===== src/rtl/mem_pkg.sv =====
`default_nettype none
// ============================================================================
//  Module   : mem_pkg
//  Purpose  : Shared definitions for the dual-port memory subsystem: memory
//             word/address widths (shared with mem_cpu), the port-B DMA
//             state encoding and the DMA command direction codes.
//  Ports    : none (package)
//  Revision : 1.0 - initial release
// ============================================================================
package mem_pkg;

  localparam int DATA_W = 16;
  localparam int ADDR_W = 16;

  // Command direction codes carried on cmd_write.
  localparam logic CMD_LOAD = 1'b1;  // host -> memory
  localparam logic CMD_DUMP = 1'b0;  // memory -> host

  typedef enum logic [2:0] {
    IDLE    = 3'd0,
    WRITE   = 3'd1,
    RD_ADDR = 3'd2,
    RD_WAIT = 3'd3,
    RD_HOLD = 3'd4,
    FINISH  = 3'd5
  } dma_state_t;

endpackage : mem_pkg
`default_nettype wire


===== src/rtl/mem_port_b_dma.sv =====
`default_nettype none
// ============================================================================
//  Module   : mem_port_b_dma
//  Purpose  : Host-side DMA engine owning port B of the shared dual-port
//             memory. Loads a burst of words into memory (host->mem) or
//             dumps a burst out of memory (mem->host) under a command plus
//             valid/ready data streams.
//  Ports    :
//    clk        in   system clock, rising edge
//    reset      in   asynchronous active-low reset
//    cmd_*      in   command: valid, write(1=load/0=dump), addr, len
//    cmd_ready  out  high only while idle
//    wr_*            load data stream (valid/ready/data)
//    rd_*            dump data stream (valid/ready/data)
//    busy       out  high whenever a burst is in progress
//    done       out  one-cycle pulse at burst end
//    address_b, data_b, wren_b  out  registered memory port B controls
//    q_b        in   memory port B read data, valid 1 clk after address_b
//  Revision : 1.0 - initial release
// ============================================================================
module mem_port_b_dma #(
  parameter int DATA_W = mem_pkg::DATA_W,
  parameter int ADDR_W = mem_pkg::ADDR_W,
  parameter int LEN_W  = 16
) (
  input  logic              clk,
  input  logic              reset,
  input  logic              cmd_valid,
  output logic              cmd_ready,
  input  logic              cmd_write,
  input  logic [ADDR_W-1:0] cmd_addr,
  input  logic [LEN_W-1:0]  cmd_len,
  input  logic              wr_valid,
  output logic              wr_ready,
  input  logic [DATA_W-1:0] wr_data,
  output logic              rd_valid,
  input  logic              rd_ready,
  output logic [DATA_W-1:0] rd_data,
  output logic              busy,
  output logic              done,
  output logic [ADDR_W-1:0] address_b,
  output logic [DATA_W-1:0] data_b,
  output logic              wren_b,
  input  logic [DATA_W-1:0] q_b
);

  import mem_pkg::*;

  dma_state_t        state;
  logic [ADDR_W-1:0] ptr;        // next memory address of the burst
  logic [LEN_W-1:0]  remaining;  // words still to transfer

  // Every output is a register; the async reset therefore clears wren_b,
  // busy and rd_valid the instant reset falls, aborting any burst.
  always_ff @(posedge clk or negedge reset) begin
    if (!reset) begin
      state     <= IDLE;
      ptr       <= '0;
      remaining <= '0;
      cmd_ready <= 1'b1;
      busy      <= 1'b0;
      wr_ready  <= 1'b0;
      rd_valid  <= 1'b0;
      rd_data   <= '0;
      done      <= 1'b0;
      address_b <= '0;
      data_b    <= '0;
      wren_b    <= 1'b0;
    end else begin
      // Single-cycle strobes default low.
      done   <= 1'b0;
      wren_b <= 1'b0;

      unique case (state)
        IDLE: begin
          if (cmd_valid) begin
            ptr       <= cmd_addr;
            remaining <= cmd_len;
            cmd_ready <= 1'b0;
            busy      <= 1'b1;
            if (cmd_len == '0) begin
              state <= FINISH;
              done  <= 1'b1;
            end else if (cmd_write == CMD_LOAD) begin
              state    <= WRITE;
              wr_ready <= 1'b1;
            end else begin
              // Address is registered on entry so it is already on the
              // port during RD_ADDR and q_b is valid during RD_WAIT.
              state     <= RD_ADDR;
              address_b <= cmd_addr;
            end
          end
        end

        WRITE: begin
          if (wr_valid && wr_ready) begin
            address_b <= ptr;
            data_b    <= wr_data;
            wren_b    <= 1'b1;
            ptr       <= ptr + 1'b1;
            remaining <= remaining - 1'b1;
            // Last word: its wren_b cycle is also the FINISH/done cycle.
            if (remaining == LEN_W'(1)) begin
              state    <= FINISH;
              done     <= 1'b1;
              wr_ready <= 1'b0;
            end
          end
        end

        RD_ADDR: begin
          state <= RD_WAIT;
        end

        RD_WAIT: begin
          rd_data  <= q_b;
          rd_valid <= 1'b1;
          state    <= RD_HOLD;
        end

        RD_HOLD: begin
          // rd_data is not touched here, so it stays stable while stalled.
          if (rd_ready) begin
            rd_valid  <= 1'b0;
            ptr       <= ptr + 1'b1;
            remaining <= remaining - 1'b1;
            if (remaining == LEN_W'(1)) begin
              state <= FINISH;
              done  <= 1'b1;
            end else begin
              state     <= RD_ADDR;
              address_b <= ptr + 1'b1;
            end
          end
        end

        FINISH: begin
          state     <= IDLE;
          cmd_ready <= 1'b1;
          busy      <= 1'b0;
        end

        default: begin
          state     <= IDLE;
          cmd_ready <= 1'b1;
          busy      <= 1'b0;
          wr_ready  <= 1'b0;
          rd_valid  <= 1'b0;
        end
      endcase
    end
  end

endmodule : mem_port_b_dma
`default_nettype wire


===== config.mk =====
export PLATFORM = asap7
export DESIGN_NAME = mem_port_b_dma
export DESIGN_NICKNAME = d
export VERILOG_FILES = /design/src/rtl/mem_pkg.sv /design/src/rtl/mem_port_b_dma.sv
export SDC_FILE = /design/constraint.sdc
export NUM_CORES = 1
export LEC_CHECK = 0
export BUFFER_PORTS_ARGS = -buffer_cell BUFx2_ASAP7_75t_R
export CORE_MARGIN = 1
export CORE_UTILIZATION = 56
export CORNER = TC
export CTS_CLUSTER_SIZE = 24
export DETAILED_ROUTE_END_ITERATION = 16
export HOLD_SLACK_MARGIN = 2.0
export MAX_ROUTING_LAYER = M5
export PLACE_DENSITY = 0.82
export RECOVER_POWER = 50
export SLEW_MARGIN = 20
export SYNTH_ARGS = -nofsm -noshare
export SYNTH_HDL_FRONTEND = slang
export SYNTH_SLANG_ARGS = --single-unit
export TNS_END_PERCENT = 10

===== constraint.sdc =====
# times in ps, capacitances in fF
create_clock -name clk -period 950 [get_ports clk]
set_clock_uncertainty 10 [all_clocks]
set_input_delay 95 -clock clk [delete_from_list [all_inputs] [get_ports clk]]
set_output_delay 95 -clock clk [all_outputs]
set_load 0.5 [all_outputs]

==> results of run 1 <==
==> cell usage after synthesis, types with 3 or more instances <==
cell type / instances
DFFASRHQNx1: 89
AOI22x1: 9
BUFx2: 26
OAI21x1: 7
OR4x1: 8
BUFx3: 13
NAND2x1: 11
NOR3x1: 3
AO31x2: 10
NOR2x1: 42
AND5x1: 7
AO21x1: 81
OR3x1: 16
OA211x2: 4
XOR2x2: 3
OA22x2: 3
AND3x1: 18
INVx1: 80
AND4x1: 21
OAI22x1: 6
AO221x1: 7
BUFx6f: 3
OR2x2: 3
AOI221x1: 4
OA21x2: 16
AND2x2: 21
AOI21x1: 19
AO32x1: 30
OA31x2: 4
==> cells in the final DEF, fill, tap and decap left out, types with 3 or more instances in the layout <==
master,instances
DFFASRHQNx1,89
NOR3x1,3
AOI21x1,19
AOI221x1,4
OA211x2,4
AND2x2,21
AND5x1,7
BUFx4,9
NOR2x1,42
INVx1,80
AO221x1,7
OR3x1,16
OAI21x1,7
OR2x2,3
AOI22x1,9
NAND2x1,11
TIEHIx1,89
OAI22x1,6
OA22x2,3
OA31x2,4
AND3x1,18
XOR2x2,3
OA21x2,16
BUFx2,125
OR4x1,8
AND4x1,21
AO32x1,30
AO21x1,81
AO31x2,10
==> how the worst min path moves through the flow <==
stage            startpoint  cells past startpoint      endpoint  slack [ps]
2_1_floorplan  address_b[1]                      1  address_b[1]          46
3_5_place_dp       wr_ready                      1      wr_ready          49
6_report              reset                      1     data_b[3]          32
4_1_cts               reset                      1     data_b[3]          25
5_1_grt             q_b[11]                      2   rd_data[11]          31
3_3_place_gp       wr_ready                      1      wr_ready          48
==> metal layers <==
| metal | share of wire (%) | vias to the layer above |
|---|---|---|
| M1 | - | 2342 |
| M2 | 34 | 3470 |
| M3 | 48 | 598 |
| M4 | 13 | 103 |
| M5 | 4.6 | 0 |
| M6 | 0 | 0 |
| M7 | 0 | - |
==> area by class of cell <==
class	count	share of cell area, %
well taps	88	2.71
clock buffers	12	1.48
inverters	81	3.76
clock inverters	3	0.293
multi-input cells	364	42.0
tie cells	89	4.11
flip-flops and latches	89	35.6
repair buffers	128	10.0
==> worst max-delay path, stage by stage (launching register included) <==
cell and delay, ps:
DFFASRHQNx1 107, INVx1 61, AND3x1 46, OA21x2 89
NAND3x2 92, OA31x2 53
==> cell families after synthesis <==
group	count (synthesis)	share of synthesized area, %
xor+xnor	4	0.813
buf+inv	124	8.86
simple gates	157	18.9
flops	89	41.8
compound gates	203	29.6
other cells	1	0.0542
==> state kept, by name, summed over array words and instances (netlist names), 3 cells and up <==
name       cells
ptr           16
address_b     16
data_b        16
remaining     16
rd_data       16
state          3
==> metrics by stage <==
step / hold slack (ps) / area, µm² / setup WS (ps)
detailed placement: 48.5 / 92.7 / 473
floorplan: 46.2 / 84.5 / 611
global placement: 48.4 / 92.7 / 484
finish: 32.4 / 94.7 / 452
global route: 30.8 / 94.7 / 437
CTS: 24.7 / 94.4 / 468
==> power by group <==
group,switching [µW],internal (µW),total [µW]
clock,37.0,28.7,65.6
combinational,245,222,467
sequential,57.8,193,251
==> flow_summary.toml, run 1 <==
[die]
boundaryPins = 124
fp.dieW_um = 14.0
fp-row-count = 44
dieArea_um2 = 196
die_h_um = 14.0
start_util_pct = 56.9
core_area_um2 = 142

[global_route]
grt_use_m2_pct = 26.0
grtUsagem3_pct = 22.0
grt_pass1_vias = 5852
grt.total_usage_pct = 14.5
grt_start_max_net_pins = 60
grt_pass1_wl_um = 2830
m4_usage_pct = 2.40
grt.busiest_layer = "M2"
overflow = 0

[setup_path]
r2r_cells = 5
cp-start-kind = "register"
worstSetupPathType = "reg -> reg"
required_ps = 987
critPathArrivalTime_ps = 536
ff2ff_setup_slack_ps = 452
crit_path_end_kind = "register"
r2r-start = "state[0]"
crit_end = "address_b[13]"
rr_endpoint = "address_b[13]"
crit_fanout = 44
cp-startpoint = "state[0]"

[cells_and_area]
final_nets = 832
seq_area_um2 = 33.7
multiInputGateArea_um2 = 39.7
n_antenna_cell = 0
final_cell_count_no_fill = 854
final_core_utilization_pct = 66.8
fillers = 705
syn2layout_area_growth_pct = 17.4
drive_gt1_share_pct = 27.9

[sta]
slew_viol_final = 0
final-hold-violation-count = 0
setup-tns-final_ps = 0
worst_slew_pin_slew_ps = 264
final-setup-viol-count = 0
relSlewSlack_pct = 17.4
max_freq_ghz = 2.01
rsz0062_at_grt = "false"
finalCriticalPeriod_ps = 498
fin_crit_sh_pct = 52.5

[synthesis]
synth.area.top_cells = "DFFASRHQNx1, AO21x1, NOR2x1, INVx1, AO32x1"
synthArstFlopShare_pct = 100
synth_cell_types = 39
syn-cell-area_um2 = 80.7
yosysTopAreaCellShare_pct = 41.8
synth_area_per_cell_um2 = 0.140
ys_seq_area_share_pct = 41.8
synth_ff_type = "DFFASRHQNx1"
netlist_instances = 578
ys_ff_latch = 89
ys_warn_count = 1
synth_top_cell_by_area = "DFFASRHQNx1"

[clocking]
cts-buffers-inserted = 9
cts_setup_buffers = 0
cts_root_buffer = "BUFx4"
clockBufferDepth = 2
clock-sinks = 89
ctsHoldBuffers = 0
clk_transition_reported_paths_ps = 27
clock_latency_ps = 65
cts_tree = "done"
cts-resized-gates = 0
htreeDepth = 3

[routing]
routed-via-count = 6513
vias_per_cell = 7.63
wl_um = 1780
wl_per_cell_um = 2.09
antenna_left = 0
remaining_drc_errors = 0
wl_m3_um = 859
wl_m4_um = 230
drtPass1Iterations = 4
drt_first_iter_violations = 181
drt-m2-wl_um = 609

[place]
io_buffers = 123
place_inst = 837
hpwlAfterDp_um = 1300
place_congestion = 0.676

[job]
max_cap_viol_count = 0

[power]
power_uw = 783
ir_drop_mv = 2.08
p_per_area_nw_per_um2 = 8270
leakage_uw = 0.0578

[min_path]
hp-class = "in -> async"

[run_status]
status = "finished, final reports clean"
No activity file was read; power rests on OpenSTA's default activity.
==> run 2: changes to the inputs <==
--- a/config.mk
+++ b/config.mk
@@ -7,13 +7,13 @@
 export LEC_CHECK = 0
 export BUFFER_PORTS_ARGS = -buffer_cell BUFx2_ASAP7_75t_R
 export CORE_MARGIN = 1
-export CORE_UTILIZATION = 56
+export CORE_UTILIZATION = 51
 export CORNER = TC
 export CTS_CLUSTER_SIZE = 24
 export DETAILED_ROUTE_END_ITERATION = 16
 export HOLD_SLACK_MARGIN = 2.0
 export MAX_ROUTING_LAYER = M5
-export PLACE_DENSITY = 0.82
+export PLACE_DENSITY = 0.79
 export RECOVER_POWER = 50
 export SLEW_MARGIN = 20
 export SYNTH_ARGS = -nofsm -noshare
==> constraint.sdc (replaced) <==
# times in ps, capacitances in fF
create_clock -name clk -period 410 [get_ports clk]
set_clock_uncertainty 10 [all_clocks]
set_input_delay 41 -clock clk [delete_from_list [all_inputs] [get_ports clk]]
set_output_delay 41 -clock clk [all_outputs]
set_load 0.5 [all_outputs]
==> run 2 against run 1 <==
Net effect: register-to-register slack worse by 420 ps; critical path type unchanged; sequential power up 130%; final cell count up 12%; fmax up 33%; first-iteration DRC count up 10%; highest routed layer unchanged; die area up 8.4%; design area up 7.5%; setup slack worse by 420 ps; non-clock buffer count up 98; via count up 8.3%; largest cell class unchanged.
==> flow_summary.toml, run 2 (synthesized netlist as in run 1, its figures left out) <==
[die]
fp.dieW_um = 14.6
core_area_um2 = 156
fp-row-count = 46
die_h_um = 14.6
boundaryPins = 124
start_util_pct = 51.8
dieArea_um2 = 212

[clocking]
cts_root_buffer = "BUFx4"
cts_tree = "done"
ctsHoldBuffers = 83
htreeDepth = 3
cts_setup_buffers = 0
clockBufferDepth = 2
clock_latency_ps = 64
cts-buffers-inserted = 9
clk_transition_reported_paths_ps = 25
clock-sinks = 89
cts-resized-gates = 0

[sta]
worst_slew_pin_slew_ps = 276
relSlewSlack_pct = 13.8
setup-tns-final_ps = 0
slew_viol_final = 0
worst_slack_ps = 36.2
max_freq_ghz = 2.68
hold_ws_ps = 5.58
final-hold-violation-count = 0
final-setup-viol-count = 0
rsz0062_at_grt = "false"
finalCriticalPeriod_ps = 374
fin_crit_sh_pct = 91.2

[routing]
drtPass1Iterations = 5
wl_m4_um = 251
vias_per_cell = 7.38
remaining_drc_errors = 0
drt_first_iter_violations = 200
wl_m3_um = 994
drt-m2-wl_um = 661
wl_per_cell_um = 2.06
wl_um = 1970
routed-via-count = 7051
antenna_left = 0

[run_status]
status = "finished, final reports clean"

[cells_and_area]
final_nets = 930
final_cell_mix = "BUFx2, DFFASRHQNx1, TIEHIx1, AO21x1, INVx1"
final_core_utilization_pct = 65.4
n_antenna_cell = 0
syn2layout_area_growth_pct = 26.2
drive_gt1_share_pct = 36.0
layout_commonest_cell = "BUFx2"

[min_path]
hp-class = "in -> reg"

[power]
ir_drop_mv = 6.51
p_int_uw = 1030
swShare_pct = 43.6
p_per_area_nw_per_um2 = 18000
leakage_uw = 0.0649
sequentialPowerShare_pct = 31.4
clockPowerShare_pct = 7.4
p_switching_uw = 798
power_uw = 1830
comb_power_share_pct = 61.2

[setup_path]
crit_fanout = 28
required_ps = 445
worstSetupPathType = "reg -> reg"
critPathArrivalTime_ps = 409
crit_path_end_kind = "register"
cp-start-kind = "register"

[place]
io_buffers = 123
hpwlAfterDp_um = 1350
place_congestion = 0.654
place_ws_ps = 47.1

[global_route]
grt.total_usage_pct = 14.6
overflow = 0
grt_pass1_wl_um = 3100
grt_start_max_net_pins = 58
grt_pass1_vias = 6379

[job]
max_cap_viol_count = 0
## run 2: cell types whose count changed in the layout (fill, tap and decap cells not counted)
cell	previous run	this run
BUFx10	2	0
INVx5	2	0
BUFx8	0	1
BUFx3	2	13
INVx3	1	3
BUFx2	125	212
## run 2: layer usage
metal	share of wire [%]	vias up	track usage [%]
M7	0	-	-
M6	0	0	-
M5	3.1	0	2.88
M4	13	95	2.21
M3	50	661	23.8
M2	34	3759	25.5
M1	-	2536	-
## run 2: area by class of cell
class	instances	area, µm²
fillers	780	53.8
multi-input cells	364	39.7
flip-flops and latches	89	33.7
repair buffers	226	16.8
tie cells	89	3.89
inverters	81	3.56
well taps	92	2.68
clock buffers	11	1.17
clock inverters	3	0.219
## run 2: critical path, cell delays in order, from the launching register on
cell and delay [ps]:
DFFASRHQNx1 107, NAND2x1 38, AOI21x1 41, OA21x2 41, BUFx6f 30, OA211x2 57, AOI21x1 14
## run 2: worst paths after layout
check	from	to	slack, ps	depth (start not counted)
worst max register to register	state[0]	ptr[11]	36	6
worst min register to register	address_b[2]	address_b[2]	47	1
max in group asynchronous	reset	address_b[13]	186	3
worst min-delay path	cmd_len[6]	remaining[6]	6	4
min in group asynchronous	reset	data_b[5]	19	2
worst max-delay path	state[0]	ptr[11]	36	6
## run 2: stage by stage
step	instance area, µm²	instances
floorplan	84.5	666
global placement	94.2	854
detailed placement	94.2	854
CTS	102	951
global route	102	955
finish	102	955
## run 2: power groups by stage
stage	Sequential (µW)	Clock (µW)	Combinational, µW
6_report	575	136	1120
5_1_grt	584	145	1170
4_1_cts	573	138	1110
3_5_place_dp	580	0	1090
3_3_place_gp	577	0	1080
2_1_floorplan	548	0	949
==> run 3: changes to the inputs <==
--- a/config.mk
+++ b/config.mk
@@ -5,6 +5,7 @@
 export SDC_FILE = /design/constraint.sdc
 export NUM_CORES = 1
 export LEC_CHECK = 0
+export ABC_AREA = 1
 export BUFFER_PORTS_ARGS = -buffer_cell BUFx2_ASAP7_75t_R
 export CORE_MARGIN = 1
 export CORE_UTILIZATION = 51
@@ -13,7 +14,7 @@
 export DETAILED_ROUTE_END_ITERATION = 16
 export HOLD_SLACK_MARGIN = 2.0
 export MAX_ROUTING_LAYER = M5
-export PLACE_DENSITY = 0.79
+export PLACE_DENSITY_LB_ADDON = 0.1
 export RECOVER_POWER = 50
 export SLEW_MARGIN = 20
 export SYNTH_ARGS = -nofsm -noshare
==> run 3 against run 2 <==
Net effect: register-to-register slack got worse by 13 ps; first-iteration DRC count shrank 35%; design area grew 3.3%; clock power is 7% higher; clock-buffer cell count is 2 lower; routed wire length is 9.3% lower; setup slack worse by 13 ps; power shrank 54%; sequential cell count is the same; via count down 10%; final cell count increased by 6.3%; critical endpoint is now address_b[9]; highest routed layer unchanged.
==> flow_summary.toml, run 3 <==
[cells_and_area]
syn2layout_area_growth_pct = 26.9
fin_area_um2 = 105
layout_commonest_cell = "BUFx2"
n_antenna_cell = 0
final_cell_mix = "BUFx2, INVx1, DFFASRHQNx1, TIEHIx1, NOR2x1"
fillers = 830
final_nets = 988
drive_gt1_share_pct = 32.4

[die]
dieArea_um2 = 217
fp-row-count = 46
start_util_pct = 52.6
boundaryPins = 124
fp.dieW_um = 14.7
core_area_um2 = 158
die_h_um = 14.7

[routing]
wl_um = 1790
antenna_left = 0
remaining_drc_errors = 0
routed-via-count = 6342
wl_m3_um = 863
wl_per_cell_um = 1.76
drt-m2-wl_um = 663
vias_per_cell = 6.25
drtPass1Iterations = 4
wl_m4_um = 177
drt_first_iter_violations = 131

[sta]
finalCriticalPeriod_ps = 387
final-setup-viol-count = 0
final-hold-violation-count = 0
worst_slew_pin_slew_ps = 203
rsz0062_at_grt = "false"
relSlewSlack_pct = 36.5
fin_crit_sh_pct = 94.3
setup-tns-final_ps = 0
max_freq_ghz = 2.59
slew_viol_final = 0

[global_route]
grt.total_usage_pct = 13.4
grt.busiest_layer = "M2"
grt_use_m2_pct = 23.2
m4_usage_pct = 2.65
overflow = 0
grt_pass1_vias = 6177
grtUsagem3_pct = 21.2
grt_start_max_net_pins = 43
grt_pass1_wl_um = 2890

[place]
io_buffers = 123
placed_area_um2 = 97.0
hpwlAfterDp_um = 1310
place_congestion = 0.630

[clocking]
ctsHoldBuffers = 85
clock-sinks = 89
htreeDepth = 3
clock_latency_ps = 66
cts-resized-gates = 0
clockBufferDepth = 2
cts_setup_buffers = 0
cts_root_buffer = "BUFx4"
cts_tree = "done"
cts-buffers-inserted = 9
clk_transition_reported_paths_ps = 30

[setup_path]
path_buf_inv = 0
worstSetupPathType = "reg -> reg"
ff2ff_setup_slack_ps = 23
crit_path_end_kind = "register"
slowest_stage = "DFFASRHQNx1"
path_delay_family = "simple AND/OR/NAND/NOR gates"
crit_top_cell = "OAI21x1"
critPathArrivalTime_ps = 434
crit_chain = "NAND2x2 -> NOR2x2 -> NAND2x1 -> NAND2x1 -> NOR2x2 -> OAI21x1 -> OAI21x1 -> OAI21x1"
required_ps = 457
max_stage_delay_ps = 95
crit_fanout = 16
cp-start-kind = "register"

[synthesis]
synth_common_cells = "INVx1, DFFASRHQNx1, NOR2x1"
ys_warn_count = 1
synth_area_per_cell_um2 = 0.133
syn-cell-area_um2 = 82.8
synth_fa_ha_area_share_pct = 0
synthArstFlopShare_pct = 100
synth-compound-area-share_pct = 26.8
synth_top_cell_by_area = "DFFASRHQNx1"
synth_cell_types = 32
post-synth-top-count-cell = "INVx1"
synth_xor_area_share_pct = 2.13
synth-simple-area-share_pct = 21.7
synth_ff_type = "DFFASRHQNx1"
netlist_instances = 624
yosysTopAreaCellShare_pct = 40.7
ys_ff_latch = 89
synth_comb_area_leader = "compound AO/OA/AOI/OAI gates"
synth.area.top_cells = "DFFASRHQNx1, NOR2x1, OAI21x1, AO21x1, NAND2x1"
ys_seq_area_share_pct = 40.7

[run_status]
status = "finished, final reports clean"

[job]
max_cap_viol_count = 0

[power]
p_per_area_nw_per_um2 = 8050
leakage_uw = 0.0776
ir_drop_mv = 2.51

[min_path]
hp-class = "in -> reg"
==> run 3: cell count changes in the layout (fill, tap and decap cells not counted), moves of 8 or more <==
cell	change
OAI21x1	+46
NAND2x1	+45
NOR2x1	+38
AO32x1	-30
AND4x1	-21
AOI21x1	+21
AO21x1	-17
INVx1	+14
OR3x1	-13
AO31x2	-10
OR4x1	-8
==> run 3: worst paths after layout <==
kind / start / end / depth (start not counted)
setup / recovery: state[2] / address_b[9] / 8
hold / removal: cmd_len[8] / remaining[8] / 4
setup reg to reg: state[2] / address_b[9] / 8
hold reg to reg: cmd_ready / cmd_ready / 1
max in group asynchronous: reset / ptr[11] / 4
min in group asynchronous: reset / rd_data[15] / 3
==> run 3: area by class of cell <==
type | count | area, µm² | share of cell area, %
Timing Repair Buffer | 225 | 16.8 | 15.9
Tie cell | 89 | 3.89 | 3.70
Tap cell | 92 | 2.68 | 2.55
Clock inverter | 7 | 0.860 | 0.818
Inverter | 98 | 4.36 | 4.15
Sequential cell | 89 | 33.7 | 32.1
Clock buffer | 9 | 0.919 | 0.874
Multi-Input combinational cell | 406 | 41.9 | 39.9
==> run 3: logic make-up after synthesis <==
logic type	after synthesis
AOI/OAI and AO/OA	201
xor gates and xnor gates	11
buffers and inverters	128
DFF	89
other	1
and+or+nand+nor	194
==> run 3: routing by layer <==
metal	vias to the layer above	part of all wire, %
M4	75	9.9
M3	355	48
M7	-	0
M1	2509	-
M6	0	0
M5	0	4.5
M2	3403	37
==> run 3: through the flow <==
| step | hold WS, ps | power, µW | instances | util (%) | setup WS, ps |
|---|---|---|---|---|---|
| 4_1_cts | 2.15 | 849 | 1012 | 66.6 | 28.9 |
| 2_1_floorplan | 4.33 | 628 | 712 | - | 97.6 |
| 5_1_grt | 2.02 | 881 | 1015 | 66.7 | 13.2 |
| 6_report | 4.79 | 847 | 1015 | 66.7 | 23.2 |
| 3_3_place_gp | 47.0 | 688 | 911 | 61.6 | 46.4 |
| 3_5_place_dp | 48.1 | 693 | 911 | 61.6 | 37.3 |
==> run 3: report_power, final <==
part	internal, µW	total [µW]	switching [µW]
clock network	49.2	146	96.8
logic	173	372	199
registers	278	329	50.5
==> run 3: worst min-delay path, delay by kind of cell <==
| family | cells | cell delay, ps |
|---|---|---|
| AOI/OAI and AO/OA | 2 | 33 |
| buffers and inverters | 2 | 26 |
